Note: the PDK is modified. The flow below ran on ASAP7 with modified .lib files, in which the cells' delays, pin capacitances and power were randomly rescaled. The results are therefore not those of the original ASAP7. The other PDK files (.lef, .gds, wire RC) are unchanged.

==> src/rtl/booth_radix4_mult_pkg.sv <==
// Shared types and helpers for the radix-4 Booth multiplier.
// BOOTH_UNSIGNED_EN adds one extra iteration to cover the 2-bit operand extension.
package booth_radix4_mult_pkg;

  typedef enum logic [1:0] {
    IDLE = 2'd0,
    RUN  = 2'd1,
    DONE = 2'd2
  } state_e;

  // Magnitude of a recoded Booth digit; the sign travels separately.
  typedef enum logic [1:0] {
    ZERO = 2'd0,
    PM1  = 2'd1,
    PM2  = 2'd2
  } digit_mag_e;

  function automatic int calc_iters(input int width);
`ifdef BOOTH_UNSIGNED_EN
    return width / 2 + 1;
`else
    return width / 2;
`endif
  endfunction

endpackage

==> src/rtl/booth_radix4_mult_recode.sv <==
// Radix-4 Booth recoder: maps triplet {q[1],q[0],q_neg} to digit magnitude and sign.
module booth_recode
  import booth_radix4_mult_pkg::*;
(
  input  logic [2:0]  triplet,
  output digit_mag_e  mag,
  output logic        neg
);

  always_comb begin
    mag = ZERO;
    neg = 1'b0;
    unique case (triplet)
      3'b000, 3'b111: begin mag = ZERO; neg = 1'b0; end
      3'b001, 3'b010: begin mag = PM1;  neg = 1'b0; end
      3'b011:         begin mag = PM2;  neg = 1'b0; end
      3'b100:         begin mag = PM2;  neg = 1'b1; end
      3'b101, 3'b110: begin mag = PM1;  neg = 1'b1; end
      default:        begin mag = ZERO; neg = 1'b0; end
    endcase
  end

endmodule

==> src/rtl/booth_radix4_mult.sv <==
// Sequential radix-4 Booth multiplier, one recoded digit per clock.
// Define BOOTH_UNSIGNED_EN to add the signed_mode port and unsigned operand support.
module booth_radix4_mult
  import booth_radix4_mult_pkg::*;
#(
  parameter int WIDTH = 32
) (
  input  logic                 clk,
  input  logic                 rst_b,
  input  logic                 start,
  output logic                 ready,
  input  logic [WIDTH-1:0]     a,
  input  logic [WIDTH-1:0]     b,
`ifdef BOOTH_UNSIGNED_EN
  input  logic                 signed_mode,
`endif
  output logic                 busy,
  output logic                 done,
  output logic [2*WIDTH-1:0]   product
);

  localparam int N  = calc_iters(WIDTH);
  localparam int EW = 2 * N;          // extended multiplier width
  localparam int AW = EW + 2;         // accumulator holds +-2M without overflow
  localparam int CW = $clog2(N + 1);

  state_e          state;
  logic [AW-1:0]   acc;
  logic [AW-1:0]   mcand;
  logic [EW-1:0]   q;
  logic            q_neg;
  logic [CW-1:0]   cnt;

  logic [AW-1:0]   a_ext;
  logic [EW-1:0]   b_ext;
  digit_mag_e      dig_mag;
  logic            dig_neg;
  logic [AW-1:0]   addend;
  logic [AW-1:0]   sum;
  logic [AW-1:0]   acc_nxt;
  logic [EW-1:0]   q_nxt;
  logic [2*WIDTH-1:0] result;

  always_comb begin
`ifdef BOOTH_UNSIGNED_EN
    a_ext = {{(AW-WIDTH){signed_mode & a[WIDTH-1]}}, a};
    b_ext = {{(EW-WIDTH){signed_mode & b[WIDTH-1]}}, b};
`else
    a_ext = {{(AW-WIDTH){a[WIDTH-1]}}, a};
    b_ext = b;
`endif
  end

  booth_recode u_recode (
    .triplet ({q[1], q[0], q_neg}),
    .mag     (dig_mag),
    .neg     (dig_neg)
  );

  // Subtraction is add of the inverted operand with carry-in.
  always_comb begin
    addend = '0;
    case (dig_mag)
      PM1:     addend = mcand;
      PM2:     addend = {mcand[AW-2:0], 1'b0};
      default: addend = '0;
    endcase
    sum     = acc + (dig_neg ? ~addend : addend) + AW'(dig_neg);
    acc_nxt = {{2{sum[AW-1]}}, sum[AW-1:2]};
    q_nxt   = {sum[1:0], q[EW-1:2]};
    result  = (2*WIDTH)'({acc, q});
  end

  always_ff @(posedge clk or negedge rst_b) begin
    if (!rst_b) begin
      state   <= IDLE;
      acc     <= '0;
      mcand   <= '0;
      q       <= '0;
      q_neg   <= 1'b0;
      cnt     <= '0;
      product <= '0;
      done    <= 1'b0;
      busy    <= 1'b0;
      ready   <= 1'b1;
    end else begin
      done <= 1'b0;
      case (state)
        IDLE, DONE: begin
          if (start) begin
            state <= RUN;
            busy  <= 1'b1;
            ready <= 1'b0;
            acc   <= '0;
            mcand <= a_ext;
            q     <= b_ext;
            q_neg <= 1'b0;
            cnt   <= '0;
          end else begin
            state <= IDLE;
          end
        end
        RUN: begin
          // Final RUN cycle only publishes the result, keeping latency at N+1.
          if (cnt == CW'(N)) begin
            state   <= DONE;
            busy    <= 1'b0;
            ready   <= 1'b1;
            done    <= 1'b1;
            product <= result;
          end else begin
            acc   <= acc_nxt;
            q     <= q_nxt;
            q_neg <= q[1];
            cnt   <= cnt + 1'b1;
          end
        end
        default: begin
          state <= IDLE;
          busy  <= 1'b0;
          ready <= 1'b1;
        end
      endcase
    end
  end

endmodule

==> config.mk <==
export PLATFORM = asap7
export DESIGN_NAME = booth_radix4_mult
export DESIGN_NICKNAME = d
export VERILOG_FILES = /design/src/rtl/booth_radix4_mult_pkg.sv /design/src/rtl/booth_radix4_mult_recode.sv /design/src/rtl/booth_radix4_mult.sv
export SDC_FILE = /design/constraint.sdc
export NUM_CORES = 1
export LEC_CHECK = 0
export BUFFER_PORTS_ARGS = -buffer_cell BUFx2_ASAP7_75t_R
export CAP_MARGIN = 20
export CELL_PAD_IN_SITES_DETAIL_PLACEMENT = 0
export CELL_PAD_IN_SITES_GLOBAL_PLACEMENT = 1
export CORE_ASPECT_RATIO = 0.5
export CORE_MARGIN = 2
export CORE_UTILIZATION = 39
export CORNER = TC
export DETAILED_ROUTE_END_ITERATION = 8
export HOLD_SLACK_MARGIN = 12.0
export PLACE_DENSITY = 0.79
export RECOVER_POWER = 100
export SETUP_SLACK_MARGIN = 2.0
export SLEW_MARGIN = 20
export SYNTH_ARGS = -nofsm -noshare
export SYNTH_HDL_FRONTEND = slang
export SYNTH_SLANG_ARGS = --single-unit
export TC_NLDM_LIB_FILES = /design/modified/asap7sc7p5t_AO_RVT_TT_nldm_211120.lib /design/modified/asap7sc7p5t_INVBUF_RVT_TT_nldm_220122.lib /design/modified/asap7sc7p5t_OA_RVT_TT_nldm_211120.lib /design/modified/asap7sc7p5t_SIMPLE_RVT_TT_nldm_211120.lib /design/modified/asap7sc7p5t_SEQ_RVT_TT_nldm_220123.lib
==> constraint.sdc <==
# times in ps, capacitances in fF
create_clock -name clk -period 1150 [get_ports clk]
set_input_delay 172.5 -clock clk [delete_from_list [all_inputs] [get_ports clk]]
set_output_delay 172.5 -clock clk [all_outputs]
set_load 5 [all_outputs]
==> asap7_excerpts/config.mk <==
# From asap7/config.mk (excerpt)
# A value set with ?= is a default, which the design's own settings replace.
export DONT_USE_CELLS          = *x1p*_ASAP7* *xp*_ASAP7*
export DONT_USE_CELLS          += SDF* ICG*
export PLACE_DENSITY ?= 0.60
export MIN_ROUTING_LAYER       ?= M2
export MIN_CLK_ROUTING_LAYER   ?= M4
export MAX_ROUTING_LAYER       ?= M7
==> asap7_excerpts/tech.lef <==
# From asap7/lef/asap7_tech_1x_201209.lef (excerpt)
LAYER M1
  TYPE ROUTING ;
  DIRECTION VERTICAL ;
  PITCH 0.036 ;
  WIDTH 0.018 ;
END M1
LAYER M2
  TYPE ROUTING ;
  DIRECTION HORIZONTAL ;
  WIDTH 0.018 ;
  PITCH 0.045 0.036 ;
END M2
LAYER M3
  TYPE ROUTING ;
  DIRECTION VERTICAL ;
  PITCH 0.036 ;
  WIDTH 0.018 ;
END M3
LAYER M4
  TYPE ROUTING ;
  DIRECTION HORIZONTAL ;
  PITCH 0.048 ;
  WIDTH 0.024 ;
END M4
LAYER M5
  TYPE ROUTING ;
  DIRECTION VERTICAL ;
  PITCH 0.048 ;
  WIDTH 0.024 ;
END M5
LAYER M6
  TYPE ROUTING ;
  DIRECTION HORIZONTAL ;
  PITCH 0.064 ;
  WIDTH 0.032 ;
END M6
LAYER M7
  TYPE ROUTING ;
  DIRECTION VERTICAL ;
  PITCH 0.064 ;
  WIDTH 0.032 ;
  TYPE ROUTING ;
  DIRECTION VERTICAL ;
END M7
# From asap7/lef/asap7sc7p5t_28_R_1x_220121a.lef (excerpt)
SITE asap7sc7p5t
  CLASS CORE ;
  SIZE 0.054 BY 0.270 ;
END asap7sc7p5t
==> asap7_excerpts/setRC.tcl <==
# From asap7/setRC.tcl (excerpt)
# Resistance in kohm and capacitance in fF, per um of wire. Final timing uses extracted values instead.
set_layer_rc -layer M2 -resistance 4.62311E-02 -capacitance 1.84542E-01
set_layer_rc -layer M3 -resistance 3.63251E-02 -capacitance 1.53955E-01
set_layer_rc -layer M4 -resistance 2.03083E-02 -capacitance 1.89434E-01
set_layer_rc -layer M5 -resistance 1.93005E-02 -capacitance 1.71593E-01
set_layer_rc -layer M6 -resistance 1.18619E-02 -capacitance 1.76146E-01
set_layer_rc -layer M7 -resistance 1.25311E-02 -capacitance 1.47030E-01
set_wire_rc -signal -resistance 3.23151E-02 -capacitance 1.73323E-01
set_wire_rc -clock -resistance 5.13971E-02 -capacitance 1.44549E-01
==> asap7_excerpts/modified/cells.lib <==
/* modified .lib (not the original values) */
/* An excerpt, not the whole library; the values are the modified ones that the flow read. It holds,
   for a selection of cell families, the type with the most total area after synthesis (run 1). Some
   cells of the worst setup path after synthesis (run 1) are included. Some of that path's arcs have
   their delay table, with only the index points near the path's slews and loads. Of an arc's
   conditions, only those that set its delay on the path are kept. Further tables are examples, with
   their first few index points only. All files have the units and conditions of the first.
   Everything else is left out. */
/* /design/modified/asap7sc7p5t_AO_RVT_TT_nldm_211120.lib (modified) */
library (asap7sc7p5t_AO_RVT_TT_nldm_211120) {
  delay_model : table_lookup;
  capacitive_load_unit (1,ff);
  leakage_power_unit : "1pW";
  time_unit : "1ps";
  voltage_unit : "1V";
  nom_voltage : 0.7;
  lu_table_template (delay_template_7x7_x1) {
    variable_1 : input_net_transition;
    variable_2 : total_output_net_capacitance;
  }
  cell (AO21x1_ASAP7_75t_R) {
    area : 0.08748;
    leakage_power () {
      value : 98.2797;
    }
    pin (Y) {
      direction : output;
      function : "(A1 * A2) + (B)";
    }
    pin (A1) {
      direction : input;
      capacitance : 0.633868;
    }
    pin (A2) {
      direction : input;
      capacitance : 0.649823;
    }
    pin (B) {
      direction : input;
      capacitance : 0.65064;
    }
  }
  cell (AO32x1_ASAP7_75t_R) {
    area : 0.11664;
    pin (Y) {
      direction : output;
      function : "(A1 * A2 * A3) + (B1 * B2)";
      timing () {
        related_pin : "B1";
        timing_sense : positive_unate;
        timing_type : combinational;
        when : "(A1 * A2 * !A3 * B2)";
        cell_fall (delay_template_7x7_x1) {
          index_1 ("10, 20");
          index_2 ("1.44, 2.88");
          values ( \
            "57.5502, 67.3333", \
            "62.4669, 72.4251" \
          );
        }
      }
    }
    pin (A1) {
      direction : input;
      capacitance : 0.572735;
    }
    pin (A2) {
      direction : input;
      capacitance : 0.475234;
    }
    pin (A3) {
      direction : input;
      capacitance : 0.530473;
    }
    pin (B1) {
      direction : input;
      capacitance : 0.505078;
    }
    pin (B2) {
      direction : input;
      capacitance : 0.457292;
    }
  }
}
/* /design/modified/asap7sc7p5t_INVBUF_RVT_TT_nldm_220122.lib (modified) */
library (asap7sc7p5t_INVBUF_RVT_TT_nldm_211120) {
  lu_table_template (delay_template_7x7_x1) {
    variable_1 : input_net_transition;
    variable_2 : total_output_net_capacitance;
  }
  cell (BUFx2_ASAP7_75t_R) {
    area : 0.0729;
    leakage_power () {
      value : 60.0274;
    }
    pin (Y) {
      direction : output;
      function : "A";
    }
    pin (A) {
      direction : input;
      capacitance : 0.571679;
    }
  }
  cell (BUFx3_ASAP7_75t_R) {
    area : 0.08748;
    pin (Y) {
      direction : output;
      function : "A";
      timing () {
        related_pin : "A";
        timing_sense : positive_unate;
        timing_type : combinational;
        cell_fall (delay_template_7x7_x1) {
          index_1 ("20, 40, 80");
          index_2 ("5.76, 11.52, 23.04");
          values ( \
            "52.3091, 64.4703, 88.1926", \
            "64.3615, 76.8856, 100.384", \
            "81.1451, 94.0977, 117.827" \
          );
        }
      }
    }
    pin (A) {
      direction : input;
      capacitance : 0.673661;
    }
  }
  cell (INVx1_ASAP7_75t_R) {
    area : 0.04374;
    leakage_power () {
      value : 21.4867;
    }
    pin (Y) {
      direction : output;
      function : "!A";
      timing () {
        related_pin : "A";
        timing_sense : negative_unate;
        timing_type : combinational;
        cell_rise (delay_template_7x7_x1) {
          index_1 ("5, 10");
          index_2 ("0.72, 1.44, 2.88");
          values ( \
            "9.4628, 13.4825, 21.3384", \
            "11.9181, 15.9138, 23.7187" \
          );
        }
      }
    }
    pin (A) {
      direction : input;
      capacitance : 0.595131;
    }
  }
}
/* /design/modified/asap7sc7p5t_OA_RVT_TT_nldm_211120.lib (modified) */
library (asap7sc7p5t_OA_RVT_TT_nldm_211120) {
  lu_table_template (delay_template_7x7_x1) {
    variable_1 : input_net_transition;
    variable_2 : total_output_net_capacitance;
  }
  power_lut_template (power_template_7x7_x1) {
    variable_1 : input_transition_time;
    variable_2 : total_output_net_capacitance;
  }
  cell (OA211x2_ASAP7_75t_R) {
    area : 0.11664;
    pin (Y) {
      direction : output;
      function : "(A1 * B * C) + (A2 * B * C)";
      timing () {
        related_pin : "A1";
        timing_sense : positive_unate;
        timing_type : combinational;
        cell_rise (delay_template_7x7_x1) {
          index_1 ("80, 160");
          index_2 ("1.44, 2.88");
          values ( \
            "87.4801, 95.7681", \
            "109.22, 117.745" \
          );
        }
      }
    }
    pin (A1) {
      direction : input;
      capacitance : 0.619877;
    }
    pin (A2) {
      direction : input;
      capacitance : 0.656473;
    }
    pin (B) {
      direction : input;
      capacitance : 0.500141;
    }
    pin (C) {
      direction : input;
      capacitance : 0.513657;
    }
  }
  cell (OA21x2_ASAP7_75t_R) {
    area : 0.10206;
    leakage_power () {
      value : 161.818;
    }
    pin (Y) {
      direction : output;
      function : "(A1 * B) + (A2 * B)";
      internal_power () {
        related_pin : "B";
        when : "(!A1 * A2)";
        rise_power (power_template_7x7_x1) {
          index_1 ("5, 10, 20");
          index_2 ("1.44, 2.88, 5.76");
          values ( \
            "0.102979, 0.107956, 0.113005", \
            "0.100784, 0.10561, 0.110788", \
            "0.0983028, 0.100537, 0.106161" \
          );
        }
      }
    }
    pin (A1) {
      direction : input;
      capacitance : 0.704449;
    }
    pin (A2) {
      direction : input;
      capacitance : 0.742812;
    }
    pin (B) {
      direction : input;
      capacitance : 0.727271;
    }
  }
}
/* /design/modified/asap7sc7p5t_SIMPLE_RVT_TT_nldm_211120.lib (modified) */
library (asap7sc7p5t_SIMPLE_RVT_TT_nldm_211120) {
  lu_table_template (delay_template_7x7_x1) {
    variable_1 : input_net_transition;
    variable_2 : total_output_net_capacitance;
  }
  power_lut_template (power_template_7x7_x1) {
    variable_1 : input_transition_time;
    variable_2 : total_output_net_capacitance;
  }
  cell (AND3x1_ASAP7_75t_R) {
    area : 0.08748;
    leakage_power () {
      value : 62.4712;
    }
    pin (Y) {
      direction : output;
      function : "(A * B * C)";
      timing () {
        related_pin : "A";
        timing_sense : positive_unate;
        timing_type : combinational;
        cell_rise (delay_template_7x7_x1) {
          index_1 ("5, 10, 20");
          index_2 ("0.72, 1.44");
          values ( \
            "40.959, 48.0321", \
            "43.3821, 50.5437", \
            "48.7417, 55.6974" \
          );
        }
      }
    }
    pin (A) {
      direction : input;
      capacitance : 0.731296;
    }
    pin (B) {
      direction : input;
      capacitance : 0.685739;
    }
    pin (C) {
      direction : input;
      capacitance : 0.68484;
    }
  }
  cell (FAx1_ASAP7_75t_R) {
    area : 0.20412;
    pin (CON) {
      direction : output;
      function : "(!A * !B) + (!A * !CI) + (!B * !CI)";
      timing () {
        related_pin : "B";
        timing_sense : negative_unate;
        timing_type : combinational;
        when : "(!A * CI)";
        cell_rise (delay_template_7x7_x1) {
          index_1 ("10, 20, 40, 80");
          index_2 ("0.72, 1.44, 2.88, 5.76");
          values ( \
            "43.624, 55.1715, 77.7845, 122.29", \
            "49.839, 61.4952, 84.1215, 128.852", \
            "62.1659, 74.03, 96.6594, 141.495", \
            "80.9173, 96.5961, 123.096, 168.289" \
          );
        }
      }
    }
    pin (SN) {
      direction : output;
      function : "(A * B * !CI) + (A * !B * CI) + (!A * B * CI) + (!A * !B * !CI)";
    }
    pin (A) {
      direction : input;
      capacitance : 2.22889;
    }
    pin (B) {
      direction : input;
      capacitance : 2.43599;
    }
    pin (CI) {
      direction : input;
      capacitance : 1.82324;
    }
  }
  cell (MAJx2_ASAP7_75t_R) {
    area : 0.13122;
    leakage_power () {
      value : 94.3877;
    }
    pin (Y) {
      direction : output;
      function : "(A * B) + (A * C) + (B * C)";
    }
    pin (A) {
      direction : input;
      capacitance : 0.729094;
    }
    pin (B) {
      direction : input;
      capacitance : 1.37581;
    }
    pin (C) {
      direction : input;
      capacitance : 1.16999;
    }
  }
  cell (NAND2x1_ASAP7_75t_R) {
    area : 0.08748;
    leakage_power () {
      value : 47.4425;
    }
    pin (Y) {
      direction : output;
      function : "(!A) + (!B)";
      timing () {
        related_pin : "A";
        timing_sense : negative_unate;
        timing_type : combinational;
        cell_rise (delay_template_7x7_x1) {
          index_1 ("5, 10");
          index_2 ("0.72, 1.44, 2.88");
          values ( \
            "20.3391, 26.1489, 37.4807", \
            "23.7013, 29.7018, 40.9958" \
          );
        }
      }
      internal_power () {
        related_pin : "B";
        rise_power (power_template_7x7_x1) {
          index_1 ("5, 10");
          index_2 ("0.72, 1.44");
          values ( \
            "0.172567, 0.179431", \
            "0.165778, 0.171156" \
          );
        }
      }
    }
    pin (A) {
      direction : input;
      capacitance : 1.04959;
    }
    pin (B) {
      direction : input;
      capacitance : 1.04975;
    }
  }
  cell (NOR2x1_ASAP7_75t_R) {
    area : 0.08748;
    leakage_power () {
      value : 48.4171;
    }
    pin (Y) {
      direction : output;
      function : "(!A * !B)";
      timing () {
        related_pin : "A";
        timing_sense : negative_unate;
        timing_type : combinational;
        cell_rise (delay_template_7x7_x1) {
          index_1 ("5, 10, 20");
          index_2 ("0.72, 1.44, 2.88");
          values ( \
            "12.06, 15.7057, 22.8878", \
            "14.0138, 17.6883, 24.9077", \
            "17.1159, 21.2047, 28.4629" \
          );
        }
      }
    }
    pin (A) {
      direction : input;
      capacitance : 0.971319;
    }
    pin (B) {
      direction : input;
      capacitance : 0.986665;
    }
  }
  cell (OR2x2_ASAP7_75t_R) {
    area : 0.08748;
    pin (Y) {
      direction : output;
      function : "(A) + (B)";
      timing () {
        related_pin : "B";
        timing_sense : positive_unate;
        timing_type : combinational;
        cell_fall (delay_template_7x7_x1) {
          index_1 ("20, 40, 80, 160");
          index_2 ("1.44, 2.88, 5.76");
          values ( \
            "51.9112, 58.4176, 69.2461", \
            "63.2056, 69.8096, 80.6932", \
            "79.1445, 86.0434, 97.2707", \
            "100.896, 108.371, 120.128" \
          );
        }
      }
    }
    pin (A) {
      direction : input;
      capacitance : 0.542187;
    }
    pin (B) {
      direction : input;
      capacitance : 0.557217;
    }
  }
  cell (OR3x1_ASAP7_75t_R) {
    area : 0.08748;
    leakage_power () {
      value : 54.3326;
    }
    pin (Y) {
      direction : output;
      function : "(A) + (B) + (C)";
    }
    pin (A) {
      direction : input;
      capacitance : 0.632915;
    }
    pin (B) {
      direction : input;
      capacitance : 0.591776;
    }
    pin (C) {
      direction : input;
      capacitance : 0.592082;
    }
  }
  cell (TIEHIx1_ASAP7_75t_R) {
    area : 0.04374;
    leakage_power () {
      value : 0.78915;
    }
    pin (H) {
      direction : output;
      function : "1";
    }
  }
  cell (XNOR2x2_ASAP7_75t_R) {
    area : 0.16038;
    leakage_power () {
      value : 144.288;
    }
    pin (Y) {
      direction : output;
      function : "(A * B) + (!A * !B)";
    }
    pin (A) {
      direction : input;
      capacitance : 0.953202;
    }
    pin (B) {
      direction : input;
      capacitance : 0.921541;
    }
  }
  cell (XOR2x2_ASAP7_75t_R) {
    area : 0.16038;
    pin (Y) {
      direction : output;
      function : "(A * !B) + (!A * B)";
      timing () {
        related_pin : "A";
        timing_sense : positive_unate;
        timing_type : combinational;
        when : "!B";
        cell_fall (delay_template_7x7_x1) {
          index_1 ("40, 80, 160");
          index_2 ("1.44, 2.88");
          values ( \
            "46.2386, 50.721", \
            "58.6354, 63.3354", \
            "75.5656, 80.6986" \
          );
        }
      }
    }
    pin (A) {
      direction : input;
      capacitance : 0.90242;
    }
    pin (B) {
      direction : input;
      capacitance : 0.95259;
    }
  }
}
/* /design/modified/asap7sc7p5t_SEQ_RVT_TT_nldm_220123.lib (modified) */
library (asap7sc7p5t_SEQ_RVT_TT_nldm_220123) {
  lu_table_template (delay_template_7x7) {
    variable_1 : input_net_transition;
    variable_2 : total_output_net_capacitance;
  }
  power_lut_template (passive_power_template_7x1) {
    variable_1 : input_transition_time;
  }
  cell (DFFASRHQNx1_ASAP7_75t_R) {
    area : 0.37908;
    leakage_power () {
      value : 118.308;
    }
    pin (QN) {
      direction : output;
      function : "IQN";
      timing () {
        related_pin : "CLK";
        timing_sense : non_unate;
        timing_type : rising_edge;
        cell_fall (delay_template_7x7) {
          index_1 ("5, 10, 20");
          index_2 ("1.44, 2.88, 5.76");
          values ( \
            "87.7808, 101.496, 121.774", \
            "90.3854, 104.108, 124.385", \
            "95.4575, 109.182, 129.464" \
          );
        }
      }
    }
    pin (CLK) {
      direction : input;
      capacitance : 0.50456;
      internal_power () {
        when : "(!D * !RESETN * !SETN * !QN)";
        rise_power (passive_power_template_7x1) {
          index_1 ("5, 10");
          values ( \
            "0.138847, 0.137336" \
          );
        }
      }
    }
    pin (D) {
      direction : input;
      capacitance : 0.61223;
    }
    pin (RESETN) {
      direction : input;
      capacitance : 0.806371;
    }
    pin (SETN) {
      direction : input;
      capacitance : 1.1766;
    }
    ff (IQN,IQNN) {
      clear : "!SETN";
      clocked_on : "CLK";
      next_state : "!D";
      preset : "!RESETN";
    }
  }
}
Results with the modified .lib:
Yosys cells after proc, flatten, opt, wreduce, memory -nomap -nowiden

Memories as Yosys holds them, arrays and structs flattened.
Index checks and enable logic that the tools add are counted.

Bits of input ports: 67
Flip-flop bits (word level): 173
Logic and storage cells: 54
ROM bits: 24
Memories kept: 1

Memory list:

| name             | words | bits a word | read ports | clocked after Yosys merged registers in | wr ports | line                           | text |
|---|---|---|---|---|---|---|---|
| (name not given) | 8     | 3           | 1          | 0                                       | 0        | booth_radix4_mult_recode.sv:13 | `unique case (triplet)` |

Equal/unequal tests: 8
$add $sub $neg: 3
Reductions and logical operators: 7
Mux-type cells: 24
Bitwise logic cells: 1

Operator list:

| cell                  | number |
|---|---|
| $pmux W34 S2          | 2 |
| $mux W34              | 3 |
| $mux W32              | 2 |
| $pmux W32 S2          | 1 |
| $add A34 B1 Y34       | 1 |
| $add A34 B34 Y34      | 1 |
| $not A34 Y34          | 1 |
| $mux W5               | 2 |
| $pmux W5 S2           | 1 |
| $mux W1               | 8 |
| $ne A2 B2 Y1 const B  | 3 |
| $pmux W1 S2           | 3 |
| $reduce_and A2 Y1     | 3 |
| $add A5 B1 Y5 const B | 1 |
| $eq A5 B5 Y1 const B  | 1 |
| $eq A2 B1 Y1 const B  | 2 |
| $eq A2 B2 Y1 const B  | 2 |
| $pmux W2 S2           | 1 |
| $reduce_and A3 Y1     | 1 |
| $logic_not A2 Y1      | 1 |
| $mux W2               | 1 |
| $reduce_bool A2 Y1    | 1 |
| $reduce_or A2 Y1      | 1 |

Longest topological paths before layout

Gate-level depths: netlist (run 1).
An unclocked memory read counts as a cell.

Depth in word-level cells: 9
Mapped depth: 13
Depth with buffers taken out: 11

Modules after synthesis

A second synthesis (run 1) with hierarchy kept.

Cells, all modules: 1242
Area, all modules: 169.930 um2

By module, submodules not included:

| module            | times used | cells each | area each (um2) | sequential area each (um2) |
|---|---|---|---|---|
| booth_radix4_mult | 1          | 1236       | 169.347         | 64.823 |
| booth_recode      | 1          | 6          | 0.583           | 0.000 |

Worst setup path after synthesis (run 1)

OpenSTA, ideal clock, no wires.

Kind: reg-to-reg
Start: register q[1]
End: register acc[26]
Stages on the path, launching flop included: 14
Path buffers: 2
Period minus slack after synthesis: 1066.7 ps
Arrival time: 1025.1 ps
Setup time: 41.6 ps
Slack: 83.3 ps
Cells stage by stage: DFFASRHQNx1 > BUFx3 > BUFx3 > XOR2x2 > AO32x1 > OR2x2 > FAx1 > OA211x2 > OA31x2 > OA21x2 > OA31x2 > OA21x2 > OA211x2 > AO221x1

Longest elaborated chain between the ends: 9

RTL lines:

| item                                                | line                     | text |
|---|---|---|
| start: declaration                                  | booth_radix4_mult.sv:30  | `logic [EW-1:0] q;` |
| start signal: assignment                            | booth_radix4_mult.sv:96  | `q <= b_ext;` |
| start signal: assignment                            | booth_radix4_mult.sv:113 | `q <= q_nxt;` |
| $mem_v2 Z8 W3 (*)                                   | --                       |  |
| $eq A2 B2 Y1 / $eq A2 B1 Y1 (equally long branches) | booth_radix4_mult.sv:63  | `case (dig_mag)` |
| $pmux W34 S2                                        | booth_radix4_mult.sv:63  |  |
| $not A34 Y34                                        | booth_radix4_mult.sv:68  | `sum = acc + (dig_neg ? ~addend : addend) + AW'(dig_neg);` |
| $mux W34                                            | booth_radix4_mult.sv:68  |  |
| $add A34 B34 Y34                                    | booth_radix4_mult.sv:68  |  |
| $add A34 B1 Y34 (*)                                 | booth_radix4_mult.sv:68  |  |
| $mux W34 (*)                                        | booth_radix4_mult.sv:105 | `if (cnt == CW'(N)) begin` |
| $pmux W34 S2 (*)                                    | booth_radix4_mult.sv:88  | `case (state)` |
| end signal: assignment                              | booth_radix4_mult.sv:112 | `acc <= acc_nxt;` |
| end: declaration                                    | booth_radix4_mult.sv:28  | `logic [AW-1:0] acc;` |

Mark *: on every way between the ends. The rest lies on a longest branch, timed or not. The select of a mux whose other input is x is not followed.
A chain may end at the register's enable or synchronous reset.

Final worst setup path (run 1)

Start: register q[0]
End: register acc[28]

Same word-level chain as after synthesis.

Use of the excerpt's cells after synthesis (run 1)

Instances and area:

| cell             | number | area of all instances (um2) |
|---|---|---|
| DFFASRHQNx1      | 171    | 64.823 |
| OA21x2           | 93     | 9.492 |
| NAND2x1          | 105    | 9.185 |
| XNOR2x2          | 56     | 8.981 |
| XOR2x2           | 35     | 5.613 |
| AO21x1           | 63     | 5.511 |
| INVx1            | 121    | 5.293 |
| OA211x2          | 44     | 5.132 |
| OR3x1            | 57     | 4.986 |
| BUFx2            | 59     | 4.301 |
| NOR2x1           | 49     | 4.287 |
| AND3x1           | 37     | 3.237 |
| MAJx2            | 18     | 2.362 |
| OR2x2            | 14     | 1.225 |
| AO32x1           | 7      | 0.816 |
| BUFx3            | 7      | 0.612 |
| FAx1             | 1      | 0.204 |
| TIEHIx1          | 1      | 0.044 |
| other types (26) | 218    | 31.420 |
| total            | 1156   | 167.524 |

Worst setup path after synthesis (run 1), arc by arc

OpenSTA, ideal clock, no wires.

Kind: reg-to-reg
Clock arrival at the launching flip-flop: 0.0 ps

Arcs:

| cell        | pins      | transitions  | input transition (ps) | load (fF) | arc delay (ps) |
|---|---|---|---|---|---|
| DFFASRHQNx1 | CLK to QN | rise to fall | 0.0                   | 3.31      | 101.9 |
| BUFx3       | A to Y    | fall to fall | 61.8                  | 7.86      | 78.2 |
| BUFx3       | A to Y    | fall to fall | 44.1                  | 7.79      | 70.5 |
| XOR2x2      | A to Y    | fall to fall | 42.5                  | 0.51      | 44.1 |
| AO32x1      | B1 to Y   | fall to fall | 12.1                  | 2.85      | 68.2 |
| OR2x2       | B to Y    | fall to fall | 45.5                  | 2.44      | 70.0 |
| FAx1        | B to CON  | fall to rise | 29.4                  | 2.09      | 77.6 |
| OA211x2     | A1 to Y   | rise to rise | 121.9                 | 2.70      | 106.2 |
| OA31x2      | A1 to Y   | rise to rise | 43.8                  | 2.32      | 82.6 |
| OA21x2      | A2 to Y   | rise to rise | 34.6                  | 2.72      | 63.3 |
| OA31x2      | A1 to Y   | rise to rise | 35.2                  | 4.32      | 87.3 |
| OA21x2      | A1 to Y   | rise to rise | 50.6                  | 2.79      | 72.4 |
| OA211x2     | A2 to Y   | rise to rise | 36.7                  | 0.54      | 63.0 |
| AO221x1     | C to Y    | rise to rise | 21.5                  | 0.61      | 39.8 |

Arrival time: 1025.1 ps
Data required time: 1108.4 ps
Slack: 83.3 ps

Results with the modified .lib:
==> results of run 1 <==
==> stage by stage <==
stage	util, %	worst slack (ps)
global placement	44.3	74.4
detailed placement	44.4	61.1
global route	46.5	19.7
floorplan	-	83.3
finish	46.5	45.9
CTS	46.6	49.1
==> worst paths after layout <==
kind	slack, ps	cells after the start	to
max	46	12	acc[28]
min	42	2	mcand[8]
max reg2reg	46	12	acc[28]
min reg2reg	102	1	ready
max in group asynchronous	523	2	q[24]
min in group asynchronous	127	1	product[35]
==> critical path, delay by kind of cell (launching register included) <==
| family | cells | cell delay, ps |
|---|---|---|
| compound gates | 8 | 597 |
| buf+inv | 2 | 206 |
| flops | 1 | 145 |
| simple gates | 2 | 138 |
==> registers in the layout, summed over array words and instances (netlist names), 2 cells and up <==
| name | count |
|---|---|
| cnt | 5 |
| q | 32 |
| product | 64 |
| acc | 32 |
| mcand | 32 |
| state | 2 |
==> area by class of cell <==
cell class / count / area share, %
tie: 171 / 3.85
multi-input combinational: 792 / 47.2
inverter: 121 / 2.73
timing repair buffer: 155 / 5.98
clock buffer: 21 / 3.63
clock inverter: 11 / 1.27
tap: 133 / 2.00
sequential: 171 / 33.4
==> Yosys cell counts (all sizes together), types with 15 or more instances <==
| cell type | count |
|---|---|
| XOR2 | 35 |
| AND2 | 20 |
| INV | 121 |
| OA21 | 93 |
| OA211 | 44 |
| OAI22 | 18 |
| MAJ | 18 |
| OA31 | 21 |
| NOR2 | 49 |
| OR3 | 58 |
| AO31 | 15 |
| AO21 | 63 |
| OR2 | 15 |
| XNOR2 | 56 |
| OR4 | 25 |
| AND3 | 37 |
| BUF | 71 |
| DFFASRHQN | 171 |
| NAND2 | 106 |
| OAI21 | 19 |
| AOI21 | 36 |
==> per-layer routing <==
layer  track usage [%]  part of all wire [%]  wire length, µm  vias up
M7                   0                     0                0        -
M6                   0                     0                0        0
M5                2.17                   4.5              176        2
M4                2.09                   8.7              337      163
M3                15.5                    50             1940      724
M2                16.5                    37             1430     6775
M1                   -                     -                -     4380
==> kinds of logic after synthesis <==
kind of cell / count (synthesis)
adder cells (fa/ha/maj): 19
other: 1
AND/OR/NAND/NOR: 331
XOR/XNOR: 91
buffers and inverters: 192
AO/OA/AOI/OAI: 351
flip-flops: 171
==> impl_results.md, run 1 <==
- CP startpoint: q[0]
- Critical path cell sequence: BUFx3 > NOR2x1 > BUFx2 > AND3x1 > OAI21x1 > OA211x2 > OA31x2 > OA211x2 > OA31x2 > OA21x2 > OA211x2 > AO221x1
- Max_slew headroom: -91.0%
- Register area: ~65 µm²
- CTS Buf Count: 17
- Setup TNS: 0 ps
- GRT Total Usage: around 7.5%
- Max-cap violation count: 0
- Kind of critical path: flip-flop to flip-flop
- Clk slew on worst S/H paths: about 32 ps
- CP Launch Type: flip-flop
- Hold WC Path Type: input port to flip-flop
- Routability cong.: about 0.59
- Violated checks: slew limit
- Simple-Gate Fraction of Synth Area: a little under a fifth
- Final net count: ~1.5k
- GR Overflow Total: 0
- Clk Latency, worst-skew pair: approximately 170 ps
- CP max stage delay: ~140 ps
- Skew final: 13.6 ps
- CTS sink cnt: ~170
- Detailed-route wire length per cell: between 2 and 2.5 µm
- Adder-cell share of the synthesized area: about 1.5%
- Post-Syn Instances: 1,156
- Top cell type's share of synthesized area: 38.7%
- Crit path DAT: approximately 1300 ps
- I/O Pins: roughly 130
- Primary FF master, synth: DFFASRHQNx1
- Initial DRC count: 308
- RSZ-0062 raised after global routing: false
- Port Buf Inserts: ~130
- First-pass GRT wire length: approximately 6000 µm
- Final setup violation count: 0
- Chip width: approximately 33 µm
- # DRC: 0
- Share of layout cells above drive strength 1: a little over a third
- CP dominant cell by count: OA211x2
- Status: finished, violations left
- Die Y: roughly 19 µm
- Number of synthesized register bits: 171
- Ant. Diodes: 0
- Final worst-path cycle share: 96.0%
- Area of the multi-input gates: between 90 and 100 µm²
- Placed cells: around 1.5k
- Netlist Area Pre-Place: 168 µm²
- Root buf cell: BUFx8
- Pre-Repair DR Iteration Count: 5
- Final Hold Fails: 0
- Non-filler cells in the finished layout: 1,575
- Vias per cell: around 7.6
- Hold slack: about 42 ps
- Vias: between 10k and 15k
- Initial Util: 40.1%
- Compound-gate portion of the synthesized area: 26.3%
- Main combinational cell family by area after synthesis: compound AO/OA/AOI/OAI gates
- CTS tree: done
- Post-DP HPWL: approximately 2900 µm
- Layout area overhead: 15.9%
- Row count: 53
- DRT Wirelength: 3880 µm
- Fmax: a little over 900 MHz
- Worst Tran Pin Value: approximately 610 ps
- Placed Area: 185 µm²
- Post-CTS setup buffers: 0
- Largest net degree at the start of global routing: about 70
- Highest net fanout along the worst path: 20
- Minimum clock period: approximately 1100 ps
- Crit-path slowest cell: DFFASRHQNx1
- Core Box Area: around 420 µm²
- R2R Path Start: q[0]
- CP Capture Type: flip-flop
- Design Area, Final: roughly 190 µm²
- Yosys top cell by area: DFFASRHQNx1
- Vias in the first global route: between 10k and 15k
- Mean Syn Cell Area: around 0.14 µm²
- Hold_buf cts: 0
- Clock buffer depth: 2
- Post-CTS sizing: 0
- Post-synthesis cell type count: 44
- Antenna Nets Post-Route: 0
- Commonest cells after routing, fill and taps aside: DFFASRHQNx1 (171), TIEHIx1 (171), BUFx2 (146)
- Critical Path RT: 1303 ps
- Final Max Tran Viols: just over 400
- Number of fill cells in the layout: 2,099
- Seq/Total Area, Yosys: about two fifths
- Hold path start: a[8]
- Synth Warn #: 1
- Area contributors post-synth: DFFASRHQNx1 (39%), OA21x2 (5.7%), NAND2x1 (5.5%), XNOR2x2 (5.4%), XOR2x2 (3.4%)
- CTS H-tree depth: 4
- Async SR Flop Fraction: 100%
- DIE AREA: 621 µm²
- Xor/xnor share of the synthesized area: under 10%
Power of run 1 is left out: the tool's default activity adds up to more than one toggle a clock period on the data nets, which glitch-free logic cannot reach.
==> run 2, diff against run 1 <==
--- a/config.mk
+++ b/config.mk
@@ -13,6 +13,7 @@
 export CORE_MARGIN = 2
 export CORE_UTILIZATION = 39
 export CORNER = TC
+export CTS_BUF_LIST = BUFx4_ASAP7_75t_R BUFx8_ASAP7_75t_R BUFx16f_ASAP7_75t_R
 export DETAILED_ROUTE_END_ITERATION = 8
 export HOLD_SLACK_MARGIN = 12.0
 export PLACE_DENSITY = 0.79
Results with the modified .lib:
==> run 2 against run 1 <==
The flow still finishes with violations (slew limit). Final cell count stayed put. Non-clock buffer count stayed put. Wire length is 0.13% higher. Setup slack better by 1.8 ps. Core utilization is 0.11 points lower. Register-to-register slack better by 2 ps. Final area is 0.24% lower. Worst hold slack better by 1.2 ps. Count of clock-buffer cells in the layout stayed put. Maximum frequency is 0.16% higher. First-iteration DRC count is 2.3% lower. Sequential cell count stayed put. Critical endpoint unchanged. Largest cell class unchanged.
==> impl_results.md, run 2 (synthesis gave the netlist of run 1 again) <==
- Highest net fanout along the worst path: 20 (unchanged)
- Final Util: 46.3% (was 46.5%)
- Final setup violation count: 0 (unchanged)
- Max_slew headroom: -89.6% (was -91.0%)
- # DRC: 0 (unchanged)
- Post-CTS setup buffers: 0 (unchanged)
- Most flop-heavy register: product (unchanged)
- Kind of critical path: flip-flop to flip-flop (unchanged)
- RSZ-0062 raised after global routing: false (unchanged)
- Crit path depth: 12 (unchanged)
- CTS Buf Count: 17 (unchanged)
- Final net count: 1,497 (unchanged)
- GRT Total Usage: 7.45% (about the same)
- I/O Pins: 134 (unchanged)
- Initial DRC count: 301 (was 308)
- Row count: 53 (unchanged)
- Post-DP HPWL: 2870 µm (unchanged)
- Clk slew on worst S/H paths: 32 ps (about the same)
- Chip width: 33.3 µm (unchanged)
- Max-cap violation count: 0 (unchanged)
- Ant. Diodes: 0 (unchanged)
- First-pass GRT wire length: 5990 µm (about the same)
- M3 wire length: 1950 µm (was 1940 µm)
- CP Launch Type: flip-flop (unchanged)
- Clock buffer depth: 2 (unchanged)
- Post-CTS sizing: 0 (unchanged)
- Vias: 12.1k (was 12.0k)
- DRT Wirelength: 3890 µm (was 3880 µm)
- DRT M2 WL: 1430 µm (about the same)
- R2R cell count: 12 (unchanged)
- Layout area overhead: 15.6% (was 15.9%)
- CP Capture Type: flip-flop (unchanged)
- M4 wire length: 330 µm (was 337 µm)
- Detailed-route wire length per cell: 2.47 µm (was 2.46 µm)
- Crit path DAT: 1255 ps (was 1257 ps)
- Skew final: 13.2 ps (was 13.6 ps)
- Crit path buffers/inverters: 2 (unchanged)
- Hold_buf cts: 0 (unchanged)
- Setup TNS: 0 ps (unchanged)
- Vias in the first global route: 11.0k (about the same)
- Routability cong.: 0.594 (unchanged)
- Minimum clock period: 1102 ps (was 1104 ps)
- CP dominant cell by count: OA211x2 (unchanged)
- Vias per cell: 7.65 (about the same)
- Initial Util: 40.1% (unchanged)
- CP max stage delay: 145 ps (about the same)
- Worst Tran Pin Value: 607 ps (was 611 ps)
- Antenna Nets Post-Route: 0 (unchanged)
- Root buf cell: BUFx8 (unchanged)
- Violated checks: slew limit (unchanged)
- Largest net degree at the start of global routing: 69 (unchanged)
- Max reg flops: 64 (unchanged)
- Status: finished, violations left (unchanged)
- Clk Latency, worst-skew pair: 168 ps (about the same)
- Final worst-path cycle share: 95.9% (was 96.0%)
- Port Buf Inserts: 133 (unchanged)
- Pre-Repair DR Iteration Count: 5 (unchanged)
- Worst path top cell family by delay: compound AO/OA/AOI/OAI gates (unchanged)
- Crit-path slowest cell: DFFASRHQNx1 (unchanged)
- CTS sink cnt: 171 (unchanged)
- Core Box Area: 418 µm² (unchanged)
- Critical Path RT: 1302 ps (was 1303 ps)
- R2R setup slack: 48 ps (was 46 ps)
- Die Y: 18.7 µm (unchanged)
- Share of layout cells above drive strength 1: 35.4% (unchanged)
- DIE AREA: 621 µm² (unchanged)
- Critical path cell sequence: BUFx3 > NOR2x1 > BUFx2 > AND3x1 > OAI21x1 > OA211x2 > OA31x2 > OA211x2 > OA31x2 > OA21x2 > OA211x2 > AO221x1 (unchanged)
- Final Max Tran Viols: 411 (was 414)
- CTS tree: done (unchanged)
- CTS H-tree depth: 4 (unchanged)
- Hold WC Path Type: input port to flip-flop (unchanged)
- Fmax: 907 MHz (was 906 MHz)
- GR Overflow Total: 0 (unchanged)
- Commonest cells after routing, fill and taps aside: DFFASRHQNx1 (171), TIEHIx1 (171), BUFx2 (146) (unchanged)
- Worst hold stages: 2 (unchanged)
- Final Hold Fails: 0 (unchanged)
-- run 2: cell count changes in the layout (fill, tap and decap cells not counted) --
cell     before  now
BUFx24        4    0
BUFx16f      16   20
-- run 2: final timing paths --
kind,startpoint,endpoint
min,a[8],mcand[8]
max reg2reg,q[0],acc[28]
max,q[0],acc[28]
max in group asynchronous,rst_b,q[24]
min reg2reg,ready,ready
min in group asynchronous,rst_b,acc[2]
-- run 2: cell type report --
type                            instances  area, µm²
Tap cell                              133       3.88
Tie cell                              171       7.48
Timing Repair Buffer                  155       11.6
Sequential cell                       171       64.8
Clock inverter                         11       2.46
Multi-Input combinational cell        792       91.6
Clock buffer                           21       6.59
Inverter                              121       5.29
Fill cell                            2104        224
-- run 2: per-stage QoR --
| step | hold slack [ps] | setup WS (ps) | std cells | instance area, µm² |
|---|---|---|---|---|
| floorplan | 97.0 | 83.3 | 1326 | 175 |
| global route | 34.9 | 19.6 | 1575 | 194 |
| global placement | 99.8 | 74.4 | 1541 | 185 |
| CTS | 22.5 | 49.1 | 1575 | 194 |
| detailed placement | 101 | 61.1 | 1543 | 185 |
| finish | 42.9 | 47.7 | 1575 | 194 |
-- run 2: layer usage --
metal  track usage [%]  part of all wire (%)
M4                2.06                   8.5
M6                   0                 0.026
M5                2.14                   4.5
M2                16.6                    37
M3                15.4                    50
M7                   0                     0
Power of run 2 is left out for the same reason.
==> run 3, diff against run 2 <==
--- a/config.mk
+++ b/config.mk
@@ -17,7 +17,6 @@
 export DETAILED_ROUTE_END_ITERATION = 8
 export HOLD_SLACK_MARGIN = 12.0
 export PLACE_DENSITY = 0.79
-export RECOVER_POWER = 100
 export SETUP_SLACK_MARGIN = 2.0
 export SLEW_MARGIN = 20
 export SYNTH_ARGS = -nofsm -noshare
Results with the modified .lib:
==> run 3 against run 2 <==
The flow now finishes without violations. Register-to-register slack improved by 4 ps. Final cell count unchanged. Maximum frequency up 0.39%. Global-route usage did not move. Count of clock-buffer cells in the layout did not move. Core utilization grew 0.18 points. Non-clock buffer count is the same. Setup slack improved by 4.2 ps. Worst hold slack worse by 24 ps. Via count up 0.37%. Highest routed layer unchanged.
==> impl_results.md, run 3 (synthesis gave the netlist of run 1 again) <==
- Initial DRC count: 294 (was 301)
- Final Max Tran Viols: 0 (was 411)
- Post-CTS setup buffers: 0 (unchanged)
- Detailed-route wire length per cell: 2.47 µm (about the same)
- Final Hold Fails: 0 (unchanged)
- CTS sink cnt: 171 (unchanged)
- Fmax: 911 MHz (was 907 MHz)
- Layout area overhead: 16.1% (was 15.6%)
- Row count: 53 (unchanged)
- DRT Wirelength: 3890 µm (about the same)
- Chip width: 33.3 µm (unchanged)
- M3 wire length: 1950 µm (about the same)
- Hold slack: 19.1 ps (was 42.9 ps)
- Clk Latency, worst-skew pair: 168 ps (about the same)
- GR Overflow Total: 0 (unchanged)
- CTS H-tree depth: 4 (unchanged)
- I/O Pins: 134 (unchanged)
- Max-cap violation count: 0 (unchanged)
- RSZ-0062 raised after global routing: false (unchanged)
- Final worst-path cycle share: 95.5% (was 95.9%)
- Max_slew headroom: 20.4% (was -89.6%)
- Most flop-heavy register: product (unchanged)
- Status: complete, no violations (was finished, violations left)
- Max reg flops: 64 (unchanged)
- Setup TNS: 0 ps (unchanged)
- Ant. Diodes: 0 (unchanged)
- Initial Util: 40.1% (unchanged)
- Number of fill cells in the layout: 2,092 (was 2,104)
- Post-CTS sizing: 0 (unchanged)
- Critical Path RT: 1283 ps (was 1302 ps)
- Commonest cells after routing, fill and taps aside: DFFASRHQNx1 (171), TIEHIx1 (171), BUFx2 (132) (was DFFASRHQNx1 (171), TIEHIx1 (171), BUFx2 (146))
- M4 wire length: 312 µm (was 330 µm)
- Vias per cell: 7.68 (was 7.65)
- CTS Buf Count: 17 (unchanged)
- # DRC: 0 (unchanged)
- Hold_buf cts: 0 (unchanged)
- DIE AREA: 621 µm² (unchanged)
- DRT M2 WL: 1450 µm (was 1430 µm)
- Clock buffer depth: 2 (unchanged)
- Highest net fanout along the worst path: 16 (was 20)
- Post-DP HPWL: 2870 µm (unchanged)
- First-pass GRT wire length: 5990 µm (unchanged)
- Hold WC Path Type: input port to async pin (was input port to flip-flop)
- Pre-Repair DR Iteration Count: 4 (was 5)
- CP Launch Type: flip-flop (unchanged)
- Kind of critical path: flip-flop to flip-flop (unchanged)
- Routability cong.: 0.594 (unchanged)
- Antenna Nets Post-Route: 0 (unchanged)
- CTS tree: done (unchanged)
- CP Capture Type: flip-flop (unchanged)
- Vias in the first global route: 11.0k (unchanged)
- Clk slew on worst S/H paths: 31 ps (was 32 ps)
- Largest net degree at the start of global routing: 69 (unchanged)
- Final setup violation count: 0 (unchanged)
- Minimum clock period: 1098 ps (was 1102 ps)
- Core Box Area: 418 µm² (unchanged)
- GRT Total Usage: 7.45% (unchanged)
- Skew final: 13.6 ps (was 13.2 ps)
- Placed Area: 185 µm² (unchanged)
- Design Area, Final: 194 µm² (about the same)
- Root buf cell: BUFx8 (unchanged)
- Die Y: 18.7 µm (unchanged)
- Vias: 12.1k (about the same)
- Port Buf Inserts: 133 (unchanged)
- Crit path DAT: 1231 ps (was 1255 ps)
- Share of layout cells above drive strength 1: 35.6% (was 35.4%)
- Final net count: 1,497 (unchanged)
- DR top layer: M6 (unchanged)
- Worst Tran Pin Value: 255 ps (was 607 ps)
-- run 3: worst max-delay path: stages, from the launching register on --
cell	delay [ps]
DFFASRHQNx1	150
XOR2x2	101
AO32x1	108
OR2x2	73
FAx1	83
OA211x2	110
OA31x2	86
OA21x2	68
OA31x2	96
OA21x2	79
OA211x2	65
AO221x1	41
-- run 3: layout make-up --
class                           count  area, µm²  area share, %
Tap cell                          133       3.88           1.99
Tie cell                          171       7.48           3.85
Clock buffer                       21       6.59           3.39
Timing Repair Buffer              155       12.3           6.31
Clock inverter                     11       2.46           1.27
Multi-Input combinational cell    792       91.6           47.1
Sequential cell                   171       64.8           33.3
Inverter                          121       5.37           2.76
-- run 3: path summary, 6_finish.rpt --
path                       start           to  slack (ps)  depth (start not counted)
max                        q_neg      acc[26]          52                         11
min                        rst_b  product[36]          19                          1
max reg2reg                q_neg      acc[26]          52                         11
min reg2reg                ready        ready         103                          1
max in group asynchronous  rst_b        q[24]         888                          2
min in group clk            a[8]     mcand[8]          43                          2
-- run 3: per-layer routing --
metal	track usage, %	vias up
M7	0	-
M4	2.06	150
M6	0	0
M3	15.4	732
M2	16.6	6831
M5	2.14	4
M1	-	4380
-- run 3: metrics by stage --
stage,utilization [%],setup slack (ps),instances
after global placement,44.3,74.4,1541
after detailed placement,44.4,61.1,1543
final,46.5,51.9,1575
after floorplan,-,83.3,1326
after global routing,46.5,21.1,1575
after CTS,46.5,49.1,1575
Power of run 3 is left out for the same reason.
